===== src/rtl/mux_pkg.sv =====
// ---------------------------------------------------------------------------
// | mux_pkg : mode encodings and index helper for the N:1 stream multiplexer |
// | Rev 1.0                                                                  |
// ---------------------------------------------------------------------------
`default_nettype none

package mux_pkg;

   localparam logic MODE_FIXED = 1'b0;
   localparam logic MODE_RR    = 1'b1;

   // Modulo-n increment: n-1 wraps to 0.
   function automatic int unsigned idx_next(input int unsigned idx, input int unsigned n);
      return (idx + 1 >= n) ? 0 : idx + 1;
   endfunction

endpackage

`default_nettype wire


===== src/rtl/rr_arbiter.sv =====
// ---------------------------------------------------------------------------
// | rr_arbiter : combinational round-robin arbiter, priority starting at ptr  |
// | Rev 1.0                                                                  |
// ---------------------------------------------------------------------------
`default_nettype none

module rr_arbiter #(
   parameter int N  = 4,
   parameter int SW = $clog2(N)
) (
   input  logic [N-1:0]  req,
   input  logic [SW-1:0] ptr,
   output logic          grant_vld,
   output logic [SW-1:0] grant_idx
);

   logic [2*N-1:0] w_dbl;
   logic [N-1:0]   w_rot;

   // Rotating the doubled vector puts the channel at ptr in bit 0.
   assign w_dbl = {req, req};
   assign w_rot = N'(w_dbl >> ptr);

   always_comb begin
      grant_vld = 1'b0;
      grant_idx = '0;
      for (int k = N - 1; k >= 0; k--) begin
         if (w_rot[k]) begin
            grant_vld = 1'b1;
            grant_idx = SW'((int'(ptr) + k) % N);
         end
      end
   end

endmodule

`default_nettype wire


===== src/rtl/mux_n_1_rr.sv =====
// ---------------------------------------------------------------------------
// | mux_n_1_rr : N-input W-bit valid/ready multiplexer, fixed or round-robin |
// | Rev 1.0                                                                  |
// ---------------------------------------------------------------------------
`default_nettype none

module mux_n_1_rr
   import mux_pkg::*;
#(
   parameter int N  = 4,
   parameter int W  = 2,
   parameter int SW = $clog2(N)
) (
   input  logic           clk,
   input  logic           rst,
   input  logic [N*W-1:0] in_data,
   input  logic [N-1:0]   in_valid,
   output logic [N-1:0]   in_ready,
   input  logic           mode,
   input  logic [SW-1:0]  sel,
   output logic [W-1:0]   out_data,
   output logic [SW-1:0]  out_src,
   output logic           out_valid,
   input  logic           out_ready
);

   logic [W-1:0]  out_data_q, out_data_d;
   logic [SW-1:0] out_src_q,  out_src_d;
   logic          out_valid_q, out_valid_d;
   logic [SW-1:0] ptr_q, ptr_d;

   logic          rr_vld;
   logic [SW-1:0] rr_idx;
   logic          fix_vld;
   logic          grant_vld;
   logic [SW-1:0] grant_idx;
   logic          free;
   logic          load;
   logic [W-1:0]  grant_data;

   rr_arbiter #(
      .N  (N),
      .SW (SW)
   ) u_arb (
      .req       (in_valid),
      .ptr       (ptr_q),
      .grant_vld (rr_vld),
      .grant_idx (rr_idx)
   );

   // An out-of-range sel matches no channel, so it never grants.
   always_comb begin
      fix_vld = 1'b0;
      for (int i = 0; i < N; i++) begin
         if (sel == SW'(i)) fix_vld = in_valid[i];
      end
   end

   assign grant_vld = (mode == MODE_RR) ? rr_vld : fix_vld;
   assign grant_idx = (mode == MODE_RR) ? rr_idx : sel;
   assign free      = !out_valid_q || out_ready;
   assign load      = !rst && free && grant_vld;

   always_comb begin
      in_ready   = '0;
      grant_data = '0;
      for (int i = 0; i < N; i++) begin
         if (grant_idx == SW'(i)) begin
            in_ready[i] = load;
            grant_data  = in_data[i*W +: W];
         end
      end
   end

   always_comb begin
      out_data_d  = out_data_q;
      out_src_d   = out_src_q;
      out_valid_d = out_valid_q;
      ptr_d       = ptr_q;
      if (load) begin
         out_data_d  = grant_data;
         out_src_d   = grant_idx;
         out_valid_d = 1'b1;
         if (mode == MODE_RR) ptr_d = SW'(idx_next(int'(unsigned'(grant_idx)), N));
      end else if (free) begin
         out_valid_d = 1'b0;
      end
   end

   always_ff @(posedge clk) begin
      if (rst) begin
         out_data_q  <= '0;
         out_src_q   <= '0;
         out_valid_q <= 1'b0;
         ptr_q       <= '0;
      end else begin
         out_data_q  <= out_data_d;
         out_src_q   <= out_src_d;
         out_valid_q <= out_valid_d;
         ptr_q       <= ptr_d;
      end
   end

   assign out_data  = out_data_q;
   assign out_src   = out_src_q;
   assign out_valid = out_valid_q;

endmodule

`default_nettype wire


===== config.mk =====
export PLATFORM = ihp-sg13g2
export DESIGN_NAME = mux_n_1_rr
export DESIGN_NICKNAME = d
export VERILOG_FILES = /design/src/rtl/mux_pkg.sv /design/src/rtl/rr_arbiter.sv /design/src/rtl/mux_n_1_rr.sv
export SDC_FILE = /design/constraint.sdc
export NUM_CORES = 1
export LEC_CHECK = 0
export BUFFER_PORTS_ARGS = -buffer_cell sg13g2_buf_4
export CAP_MARGIN = 20
export CORE_AREA = 17 17 80 83
export CTS_BUF_LIST = sg13g2_buf_8
export CTS_CLUSTER_SIZE = 4
export DETAILED_ROUTE_END_ITERATION = 6
export DIE_AREA = 0 0 97 100
export PLACE_DENSITY_LB_ADDON = 0.1
export SYNTH_ARGS = -nofsm -noshare
export SYNTH_HDL_FRONTEND = slang
export SYNTH_SLANG_ARGS = --single-unit
export TNS_END_PERCENT = 1

===== constraint.sdc =====
create_clock -name clk -period 1.03 [get_ports clk]
set_input_delay 0.1545 -clock clk [delete_from_list [all_inputs] [get_ports clk]]
set_output_delay 0.1545 -clock clk [all_outputs]
set_load 0.01 [all_outputs]

# Word level (Yosys, flattened, before mapping)
# Cells that the tools add are included.
[classes]
magnitude_cmp = 1
shifts = 1
addsub = 4
eq_ne = 6
n_reduce_logical = 9
mux = 25
[ops]
columns = ["operator", "count"]
rows = [
  ["$mux W2", 10],
  ["$mux W1", 15],
  ["$eq A2 B2 Y1 const B", 4],
  ["$shr A8 B2 Y4", 1],
  ["$add A2 B2 Y2 const B", 2],
  ["$eq A2 B1 Y1 const B", 2],
  ["$logic_not A2 Y1", 2],
  ["$add A2 B1 Y3 const B", 1],
  ["$ge A3 B3 Y1 const B", 1],
  ["$add A2 B1 Y2 const B", 1],
  ["$logic_and A1 B1 Y1", 2],
  ["$logic_not A1 Y1", 2],
  ["$reduce_and A2 Y1", 1],
  ["$reduce_bool A2 Y1", 1],
  ["$logic_or A1 B1 Y1", 1],
]
[totals]
ff_bits = 7
input_bits = 18
output_inout_bits = 9

# Logic depth before layout (Yosys ltp)
# Gate-level depths: netlist (run 1).
[depth]
ltp_word = 11
ltp_mapped = 7
ltp_nobuf = 6

# Hierarchy
# From an unflattened synthesis (run 1), not the netlist that was laid out.
[unflattened]
hier_cells = 62
hier_area_um2 = 1007.0
[by_module_without_submodules]
columns = ["mod", "area_each_um2", "n_inst", "cells_per_inst", "seq_area_each_um2"]
rows = [
  ["mux_n_1_rr", 876.4, 1, 50, 342.9],
  ["rr_arbiter", 130.6, 1, 12, 0.0],
]

# Least setup slack after synthesis (run 1)
# OpenSTA, ideal clock, no wires.
[synth_path]
path_kind = "register to register"
start = "register ptr_q[1]"
end = "register out_data_q[0] (netlist: out_data[0])"
setup_time_ns = 0.122
path_slack_ns = -0.076
synth_period_minus_slack_ns = 1.106
path_stages_with_launch = 8
path_buffers = 1
t_required_ns = 0.908
arrival_time_ns = 0.984
cell_sequence = "dfrbpq_1 -> nand2b_1 -> a21oi_1 -> nor3_1 -> mux2_1 -> buf_4 -> mux4_1 -> mux2_1"
[synth_between]
elab_chain_cells = 11
elab_cells_between_ends = 23
cone_classes = "add/sub: 3; eq/ne: 3; shift: 1; mux: 14; reduce/logical: 2"
[synth_rtl]
columns = ["element", "line_no", "text"]
rows = [
  ["from (decl)", "mux_n_1_rr.sv:30", "logic [SW-1:0] ptr_q, ptr_d;"],
  ["from (signal assigned)", "mux_n_1_rr.sv:100", "ptr_q <= ptr_d;"],
  ["$add A2 B2 Y2 / $shr A8 B2 Y4 (equally long branches)", "rr_arbiter.sv:30, rr_arbiter.sv:22", ""],
  ["$mux W2 (4 in a row)", "rr_arbiter.sv:28", "if (w_rot[k]) begin"],
  ["$mux W2", "mux_n_1_rr.sv:60", "assign grant_idx = (mode == MODE_RR) ? rr_idx : sel;"],
  ["$logic_not A2 Y1", "mux_n_1_rr.sv:68", "if (grant_idx == SW'(i)) begin"],
  ["$mux W2 (4 in a row)", "mux_n_1_rr.sv:68", ""],
  ["to (signal assigned)", "mux_n_1_rr.sv:97", "out_data_q <= out_data_d;"],
  ["to (decl)", "mux_n_1_rr.sv:27", "logic [W-1:0] out_data_q, out_data_d;"],
]
# Several ways; a longest one is shown, not always the timed one.
# A chain may end at the register's enable or synchronous reset.

# Worst setup path after layout (run 1)
[layout_path]
start = "register ptr_q[1]"
end = "output in_ready[0]"
[layout_between]
elab_chain_cells = 8
elab_cells_between_ends = 17
cone_classes = "add/sub: 3; shift: 1; mux: 11; reduce/logical: 2"
[layout_rtl]
columns = ["element", "line_no", "text"]
rows = [
  ["$add A2 B2 Y2 / $shr A8 B2 Y4 (equally long branches)", "rr_arbiter.sv:30, rr_arbiter.sv:22", ""],
  ["$mux W2 / $mux W1 (equally long branches) (4 in a row)", "rr_arbiter.sv:28", ""],
  ["$mux W2 / $mux W1 (equally long branches)", "mux_n_1_rr.sv:60, mux_n_1_rr.sv:59", ""],
  ["$logic_not A2 Y1 / $logic_and A1 B1 Y1 (equally long branches)", "mux_n_1_rr.sv:68, mux_n_1_rr.sv:62", ""],
  ["$mux W1 (*)", "mux_n_1_rr.sv:68", ""],
  ["to (decl)", "mux_n_1_rr.sv:18", "output logic [N-1:0] in_ready,"],
]
# Every way passes the cells marked *; elsewhere a longest branch is shown, timed or not.

==> results of run 1 <==
==> cells in the final DEF, fill, tap and decap left out <==
master / netlist / layout
dfrbpq_1: 7 / 6
buf_4: 1 / 25
mux2_2: 0 / 1
a21oi_1: 10 / 10
tiehi: 1 / 7
nor2b_1: 6 / 5
buf_2: 1 / 8
nand2_1: 8 / 5
nor4_1: 2 / 2
a221oi_1: 1 / 1
xor2_1: 1 / 1
a21o_1: 1 / 1
dfrbpq_2: 0 / 1
nor2_1: 5 / 5
nor3_1: 2 / 2
and2_1: 1 / 1
buf_8: 0 / 5
inv_1: 2 / 3
nand2b_1: 7 / 7
nand2_2: 0 / 3
o21ai_1: 1 / 1
buf_1: 1 / 20
mux2_1: 4 / 3
mux4_1: 3 / 3
nor2b_2: 2 / 3
==> power by group <==
group | total, W | internal (W) | switching, W
sequential | 0.000420 | 0.000407 | 0.0000129
combinational | 0.000278 | 0.000175 | 0.000102
clock | 0.000293 | 0.000216 | 0.0000769
==> worst paths after layout <==
check	to	cells past startpoint
worst max-delay path	in_ready[0]	7
worst min-delay path	out_valid	3
worst max register to register	out_data[1]	8
worst min register to register	out_src[0]	2
==> cell families after synthesis <==
family | count (synthesis)
and+or+nand+nor | 33
AOI/OAI and AO/OA | 13
muxes | 7
DFF | 7
buffers and inverters | 5
xor gates and xnor gates | 1
other | 1
==> flip-flops by register name, indices dropped and copies added (netlist names) <==
signal	flops
out_data	2
out_src	2
ptr_q	2
out_valid	1
==> critical path: cells and delay by family (launching register included) <==
| family | cells | cell delay [ps] |
|---|---|---|
| compound gates | 1 | 100 |
| buf+inv | 2 | 200 |
| flops | 1 | 200 |
| mux | 1 | 160 |
| simple gates | 3 | 230 |
==> layout make-up <==
class	instances	area share [%]
Multi-Input combinational cell	54	36.25
Timing Repair Buffer	55	36.04
Sequential cell	7	19.79
Clock buffer	3	4.063
Tie cell	7	2.917
Inverter	2	0.6250
Clock inverter	1	0.3125
==> per-layer routing <==
layer	vias to the layer above	track usage, %
Metal1	362	-
Metal2	240	10.18
Metal3	0	6.457
Metal4	0	0
Metal5	-	0
==> timing repair <==
item                       4_1_cts  5_1_grt
pin swaps                        0        0
gates resized for setup          5        4
setup endpoints to repair        8        7
setup buffers                    3        0
gates cloned                     0        0
==> stage by stage <==
step | setup TNS, ps | power (W) | cell area [um2]
3_3_place_gp | -1054 | 0.0006846 | 1611
3_5_place_dp | -1217 | 0.0006858 | 1611
6_report | -753.8 | 0.0009908 | 1742
2_1_floorplan | -28.55 | 0.0005575 | 1061
5_1_grt | -1317 | 0.001045 | 1742
4_1_cts | -807.9 | 0.0009966 | 1724
==> out/metrics.yaml, run 1 <==
synthesis:
  yosysWarningCount: 1
  synth_xor_area_share_pct: 1.441
  avgSynthCellArea_um2: 15.03
  netlist_instances: 67
  ys.flop_type: "dfrbpq_1"
  ys_seq_area_share_pct: 34.05
  synth.most_common_cell: "a21oi_1"
  synth.distinct_cells: 21
  synth_top_area_share_pct: 34.05
  synthMuxAreaShare_pct: 18.56
  synth_area_leaders: "dfrbpq_1, mux4_1, a21oi_1"
  ys_seq_elements: 7
  synth_top_area_cell: "dfrbpq_1"
  netlist_top_cells_count: "a21oi_1, nand2_1, dfrbpq_1, nand2b_1, nor2b_1"
  netlist_area_um2: 1007
  synth_comb_area_leader: "simple AND/OR/NAND/NOR gates"
  synthSimpleGateAreaFrac_pct: 28.47
  synth_compound_area_share_pct: 12.61
drt:
  dr_wl_metal4_um: 0
  ant_nets: 0
  drt-vias-per-instance: 4.667
  wl_metal2_mm: 1.435
  top_layer_used: "Metal3"
  initialDrtViolationCount: 43
  wl_mm: 2.462
  dr_total_vias: 602
  drc: 0
  metal3WireLength_mm: 1.026
  drtPass1Iterations: 3
  wl_per_cell_um: 19.09
layout:
  multi_input_area_um2: 631.4
  fin_cells: 129
  fillers: 234
  antenna_cells: 0
  area_growth_syn_to_layout_pct: 72.97
  seqCellArea_um2: 344.7
  utilization_pct: 46.15
  drive_above_1_share_pct: 35.66
  nNetsFinal: 148
power_and_ir_drop:
  power_density_nw_per_um2: 568.8
  p_leak_nw: 140.0
  ir_drop_v: 0.003118
placement:
  hpwl_mm: 2.152
  dp.cells: 122
  gp_congestion: 0.5311
  place_ws_ps: -176.7
  portBuffers: 26
run_status:
  status: "finished with violations"
  violations: "setup timing"
critical_path:
  cp.required_ps: 880
  path_cells: "nand2_2 -> a21oi_1 -> nor3_1 -> mux2_2 -> buf_1 -> nor3_1 -> buf_4"
  worstSetupPathType: "reg2out"
  cp_common_cell: "nor3_1"
  end_kind: "primary output"
  start_kind: "flip-flop"
  worstPathMaxFanout: 5
  crit_start: "ptr_q[1]"
  r2r_setup_slack_ps: -130
  cp.arrival_ps: 1020
  cp_slowest_cell: "dfrbpq_2"
  crit_path_max_incr_delay_ps: 200
  reg2reg_from: "ptr_q[1]"
die:
  io_pins: 27
  coreArea_um2: 3774
  die_x_um: 97
  nWellTaps: 0
  die_h_um: 100
  initial_core_util_pct: 26.68
  row_count: 16
  die_area_um2: 9700
clock_network:
  ctsRootBufferMaster: "buf_8"
  cts_buffer_depth: 2
  cts.htree.levels: 1
  clock_latency_ps: 120
  cts_sinks: 7
  path_clk_slew_ps: 20
  cts_hold_buf: 0
  cts_tree: "done"
  cts_made_buffers: 3
timing:
  drv_slew: 0
  hold_violations: 0
  holdWs_ps: 270.2
  finClkSkew_ps: 1.670
  slew_headroom_pct: 94.61
  layout_setup_ws_ps: -144.3
  max_freq_mhz: 851.6
  tightest_slew_ps: 135.0
  post-route-period-util_pct: 114.0
  rsz0062_at_grt: "yes"
  drv_fanout: 0
  setup_violations: 7
  finalCriticalPeriod_ps: 1174
hold_path:
  hp-start: "out_ready"
  hp-class: "in2reg"
grt:
  grt_antenna_before_repair: 0
  grt_max_degree: 8
  gr-total-overflow: 0
  grt_first_pass_wirelength_mm: 4.154
  grt_pass1_vias: 691
  grt_usage_pct: 4.023
job:
  cap_violations: 0
No activity file was read; power rests on OpenSTA's default activity.
==> inputs of run 2 (changes only) <==
BUFFER_PORTS_ARGS = unset   (was -buffer_cell sg13g2_buf_4)
DONT_BUFFER_PORTS = 1   (was unset)
clock period = 1.28 ns   (was 1.03 ns; I/O delays follow)
==> out/metrics.yaml, run 2 (same netlist as run 1, synthesis figures left out) <==
clock_network:
  cts_buffer_depth: 2  # unchanged
  ctsRootBufferMaster: "buf_8"
  cts_made_buffers: 3  # unchanged
  cts.htree.levels: 1  # unchanged
  path_clk_slew_ps: 20  # about the same
  cts_sinks: 7  # unchanged
  cts_tree: "done"
  clock_latency_ps: 120  # about the same
  cts_hold_buf: 0  # unchanged
grt:
  grt_first_pass_wirelength_mm: 3.362  # -19%
  grt_pass1_vias: 454  # -34%
  grt_antenna_before_repair: 0  # unchanged
  gr-total-overflow: 0  # unchanged
  grt_usage_pct: 3.354  # -0.67 points
  grt_max_degree: 9  # +1
timing:
  post-route-period-util_pct: 91.49
  slew_headroom_pct: 92.50  # -2.1 points
  setup_violations: 0  # -7
  rsz0062_at_grt: "no"
  drv_fanout: 0  # unchanged
  max_freq_mhz: 853.9
  hold_violations: 0  # unchanged
  tightest_slew_ps: 188.0  # +52.97 ps
  drv_slew: 0  # unchanged
  finClkSkew_ps: 1.186  # -0.4838 ps
  finalCriticalPeriod_ps: 1171
  holdWs_ps: 122.3  # -147.9 ps
  fin_tns_setup_ps: 0  # +753.8 ps
drt:
  wl_per_cell_um: 27.22  # +43%
  initialDrtViolationCount: 42  # -2.3%
  wl_mm: 2.205  # -10%
  ant_nets: 0  # unchanged
  drt-vias-per-instance: 5.605  # +20%
  drc: 0  # unchanged
  drtPass1Iterations: 2  # -1
  dr_total_vias: 454  # -25%
critical_path:
  worstSetupPathType: "reg2out"
  worstPathMaxFanout: 6  # +1
  crit_path_max_incr_delay_ps: 220  # +20 ps
  cp_slowest_cell: "dfrbpq_1"
  end_kind: "primary output"
  crit_buf_inv: 1  # -1
  cp.arrival_ps: 980  # -40 ps
  path_cells: "nand2b_1 -> a21oi_1 -> nor3_2 -> mux2_2 -> buf_2 -> nor2b_2"
  cp.required_ps: 1090  # +210 ps
  critPathTopFamily: "simple AND/OR/NAND/NOR gates"
  r2r_setup_slack_ps: 110  # +240 ps
  start_kind: "flip-flop"
die:
  nWellTaps: 0  # unchanged
  io_pins: 27  # unchanged
  die_area_um2: 9700  # unchanged
  initial_core_util_pct: 26.68  # unchanged
  die_h_um: 100  # unchanged
  die_x_um: 97  # unchanged
  coreArea_um2: 3774  # unchanged
  row_count: 16  # unchanged
power_and_ir_drop:
  p_sw_w: 0.0001372  # -29%
  combPwrFrac_pct: 18.1  # -9.9 points
  internal_power_w: 0.0005761  # -28%
  pwr-share-clk_pct: 34.0  # +4.4 points
  power_density_nw_per_um2: 605.9  # +6.5%
  p_leak_nw: 164.0  # +17%
  ir_drop_v: 0.004196  # +35%
  swShare_pct: 19.23  # -0.17 points
  pwr-share-seq_pct: 47.9  # +5.5 points
placement:
  hpwl_mm: 1.811  # -16%
  gp_congestion: 0.5300  # -0.21%
  portBuffers: 0  # -100%
layout:
  drive_above_1_share_pct: 17.28  # -18 points
  area_growth_syn_to_layout_pct: 16.94
  nNetsFinal: 100  # -32%
  antenna_cells: 0  # unchanged
  mostFrequentLayoutCell: "a21oi_1"
  fillers: 266  # +14%
  layout_common_cells: "a21oi_1, nand2_1, nand2b_1, dfrbpq_1, tiehi"
run_status:
  status: "finished clean"
job:
  cap_violations: 0  # unchanged
hold_path:
  hp-class: "in2reg"
-- run 2: worst paths after layout --
| path | from | end | cells past startpoint |
|---|---|---|---|
| hold reg to reg | out_src[0] | out_src[0] | 2 |
| setup reg to reg | ptr_q[1] | out_data[0] | 7 |
| hold / removal | rst | out_src[1] | 1 |
| setup / recovery | ptr_q[1] | in_ready[3] | 6 |
-- run 2: layout make-up --
| cell class | count | area (um2) | area share (%) |
|---|---|---|---|
| inverters | 2 | 10.89 | 0.9245 |
| clock inverters | 1 | 5.443 | 0.4622 |
| repair buffers | 7 | 56.25 | 4.777 |
| multi-input cells | 54 | 640.5 | 54.39 |
| clock buffers | 3 | 70.76 | 6.009 |
| tie cells | 7 | 50.80 | 4.314 |
| flip-flops and latches | 7 | 342.9 | 29.12 |
-- run 2: per-layer routing --
metal | global-route usage, % | wire length [um] | up-vias | part of all wire [%]
Metal1 | - | - | 262 | -
Metal2 | 9.217 | 1332 | 188 | 60
Metal3 | 4.861 | 860 | 4 | 39
Metal4 | 0 | 12 | 0 | 0.54
Metal5 | 0 | 0 | - | 0
-- run 2: power groups by stage --
| stage | combinational (W) | clock [W] | sequential, W |
|---|---|---|---|
| 6_report | 0.000129 | 0.000242 | 0.000342 |
| 3_5_place_dp | 0.000118 | 0 | 0.000344 |
| 4_1_cts | 0.000121 | 0.000247 | 0.000342 |
| 2_1_floorplan | 0.000103 | 0 | 0.000340 |
| 3_3_place_gp | 0.000119 | 0 | 0.000344 |
| 5_1_grt | 0.000143 | 0.000258 | 0.000345 |
-- run 2: repair_timing --
action | CTS | global route
endpoints found under the setup margin | 2 | 4
gates resized for setup | 2 | 5
setup buffers | 0 | 3
cloned | 0 | 0
-- run 2: metrics by stage --
stage          setup slack (ps)  cell area [um2]  util [%]  cells  power (W)
3_5_place_dp              85.58             1052     27.88     74  0.0004626
2_1_floorplan             174.3             1051         -     73  0.0004430
3_3_place_gp              104.2             1052     27.88     74  0.0004627
4_1_cts                   12.81             1134     30.05     78  0.0007100
6_report                  108.9             1178     31.20     81  0.0007134
5_1_grt                   34.50             1178     31.20     81  0.0007449
==> inputs of run 3 (changes only) <==
clock period = 1.1 ns   (was 1.28 ns; I/O delays follow)
==> out/metrics.yaml, run 3 (same netlist as run 1, synthesis figures left out) <==
run_status:
  status: "finished with violations"
  violations: "setup timing"
grt:
  grt_first_pass_wirelength_mm: 3.585  # +6.6%
  gr-total-overflow: 0  # unchanged
  grt_antenna_before_repair: 0  # unchanged
  grt_usage_pct: 3.622  # +0.27 points
  grt_max_degree: 9  # unchanged
  grt_pass1_vias: 573  # +26%
critical_path:
  end_kind: "primary output"
  cp.required_ps: 940  # -150 ps
  worstSetupPathType: "reg2out"
  cp.arrival_ps: 970  # about the same
  start_kind: "flip-flop"
  worstPathMaxFanout: 6  # unchanged
timing:
  slew_headroom_pct: 94.41  # +1.9 points
  finClkSkew_ps: 0.8789  # -0.3068 ps
  drv_slew: 0  # unchanged
  finalCriticalPeriod_ps: 1133
  drv_fanout: 0  # unchanged
  layout_setup_ws_ps: -32.65  # -141.5 ps
  setup_violations: 6  # +6
  rsz0062_at_grt: "yes"
  max_freq_mhz: 882.9
  hold_violations: 0  # unchanged
  tightest_slew_ps: 140.1  # -47.93 ps
  post-route-period-util_pct: 103.0
layout:
  layout_common_cells: "buf_1, nand2b_1, a21oi_1, tiehi"
  mostFrequentLayoutCell: "buf_1"
  area_growth_syn_to_layout_pct: 31.71
  utilization_pct: 35.14  # +3.9 points
  fillers: 261  # -1.9%
  final_area_um2: 1326  # +13%
  antenna_cells: 0  # unchanged
  nNetsFinal: 111  # +11%
  drive_above_1_share_pct: 27.17  # +9.9 points
power_and_ir_drop:
  ir_drop_v: 0.003002  # -28%
  p_total_w: 0.0008686  # +22%
  p_leak_nw: 157.4  # -4.0%
  power_density_nw_per_um2: 654.9  # +8.1%
drt:
  wl_mm: 2.271  # +3.0%
  ant_nets: 0  # unchanged
  initialDrtViolationCount: 27  # -36%
  drt-vias-per-instance: 5.609  # about the same
  wl_per_cell_um: 24.68  # -9.3%
  drc: 0  # unchanged
  drtPass1Iterations: 4  # +2
  dr_total_vias: 516  # +14%
die:
  die_x_um: 97  # unchanged
  die_h_um: 100  # unchanged
  row_count: 16  # unchanged
  io_pins: 27  # unchanged
  coreArea_um2: 3774  # unchanged
  nWellTaps: 0  # unchanged
  die_area_um2: 9700  # unchanged
  initial_core_util_pct: 26.68  # unchanged
clock_network:
  cts_hold_buf: 0  # unchanged
  cts_sinks: 7  # unchanged
  path_clk_slew_ps: 20  # about the same
  cts_made_buffers: 3  # unchanged
  cts_buffer_depth: 2  # unchanged
  cts_tree: "done"
  cts.htree.levels: 1  # unchanged
  ctsRootBufferMaster: "buf_8"
  clock_latency_ps: 120  # about the same
placement:
  gp_congestion: 0.5607  # +5.8%
  placedInstanceArea_um2: 1119  # +6.4%
  hpwl_mm: 1.785  # -1.4%
  portBuffers: 0  # unchanged
job:
  cap_violations: 0  # unchanged
hold_path:
  hp-class: "in2reg"
## run 3: cell types whose count changed in the layout (fill, tap and decap cells not counted), moves of 2 or more
cell / before / now
buf_8: 3 / 5
a21oi_2: 1 / 3
a21oi_1: 9 / 7
buf_1: 4 / 11
## run 3: final timing paths
| check | slack [ps] | cells after the start | end | start |
|---|---|---|---|---|
| min reg2reg | 320 | 2 | out_valid | out_valid |
| min | 90 | 1 | out_src[0] | rst |
| max reg2reg | -20 | 7 | out_data[0] | ptr_q[1] |
| max | -30 | 7 | in_ready[0] | ptr_q[1] |
## run 3: layer usage
layer / vias up / track usage, % / wire length, um
Metal1: 283 / - / -
Metal4: 0 / 0 / 3
Metal5: - / 0 / 0
Metal3: 2 / 6.343 / 1057
Metal2: 231 / 8.418 / 1210
## run 3: worst max-delay path, cell delays in order, from the launching register on
cell      delay (ps)
dfrbpq_2         200
nand2b_1         120
a21oi_2           80
nor3_2            40
mux2_2           160
buf_8             90
nor3_2            60
buf_2            100
## run 3: cell type report
type / instances / area, um2 / share of cell area [%]
Clock buffer: 3 / 70.76 / 5.335
Clock inverter: 1 / 5.443 / 0.4104
Inverter: 2 / 12.70 / 0.9576
Multi-Input combinational cell: 54 / 664.1 / 50.07
Timing Repair Buffer: 18 / 177.8 / 13.41
Sequential cell: 7 / 344.7 / 25.99
Tie cell: 7 / 50.80 / 3.830
## run 3: report_power, final
part	internal [W]	switching (W)
registers	0.000381	0.0000168
clock network	0.000203	0.0000761
logic	0.000116	0.0000757
## run 3: metrics by stage
| step | hold slack (ps) | setup WS (ps) | std cells | setup TNS (ps) |
|---|---|---|---|---|
| 6_report | 94.87 | -32.65 | 92 | -85.74 |
| 5_1_grt | 94.84 | -92.35 | 92 | -488.9 |
| 4_1_cts | 93.47 | -36.80 | 88 | -117.5 |
| 3_5_place_dp | 223.0 | -6.670 | 82 | -11.67 |
| 3_3_place_gp | 222.7 | -21.63 | 82 | -69.89 |
| 2_1_floorplan | 217.7 | 27.33 | 73 | 0 |
## run 3: repair_timing
item | in CTS | in global routing
setup buffers | 2 | 4
pin swaps | 1 | 4
setup endpoints to repair | 5 | 8
resized for setup | 10 | 7
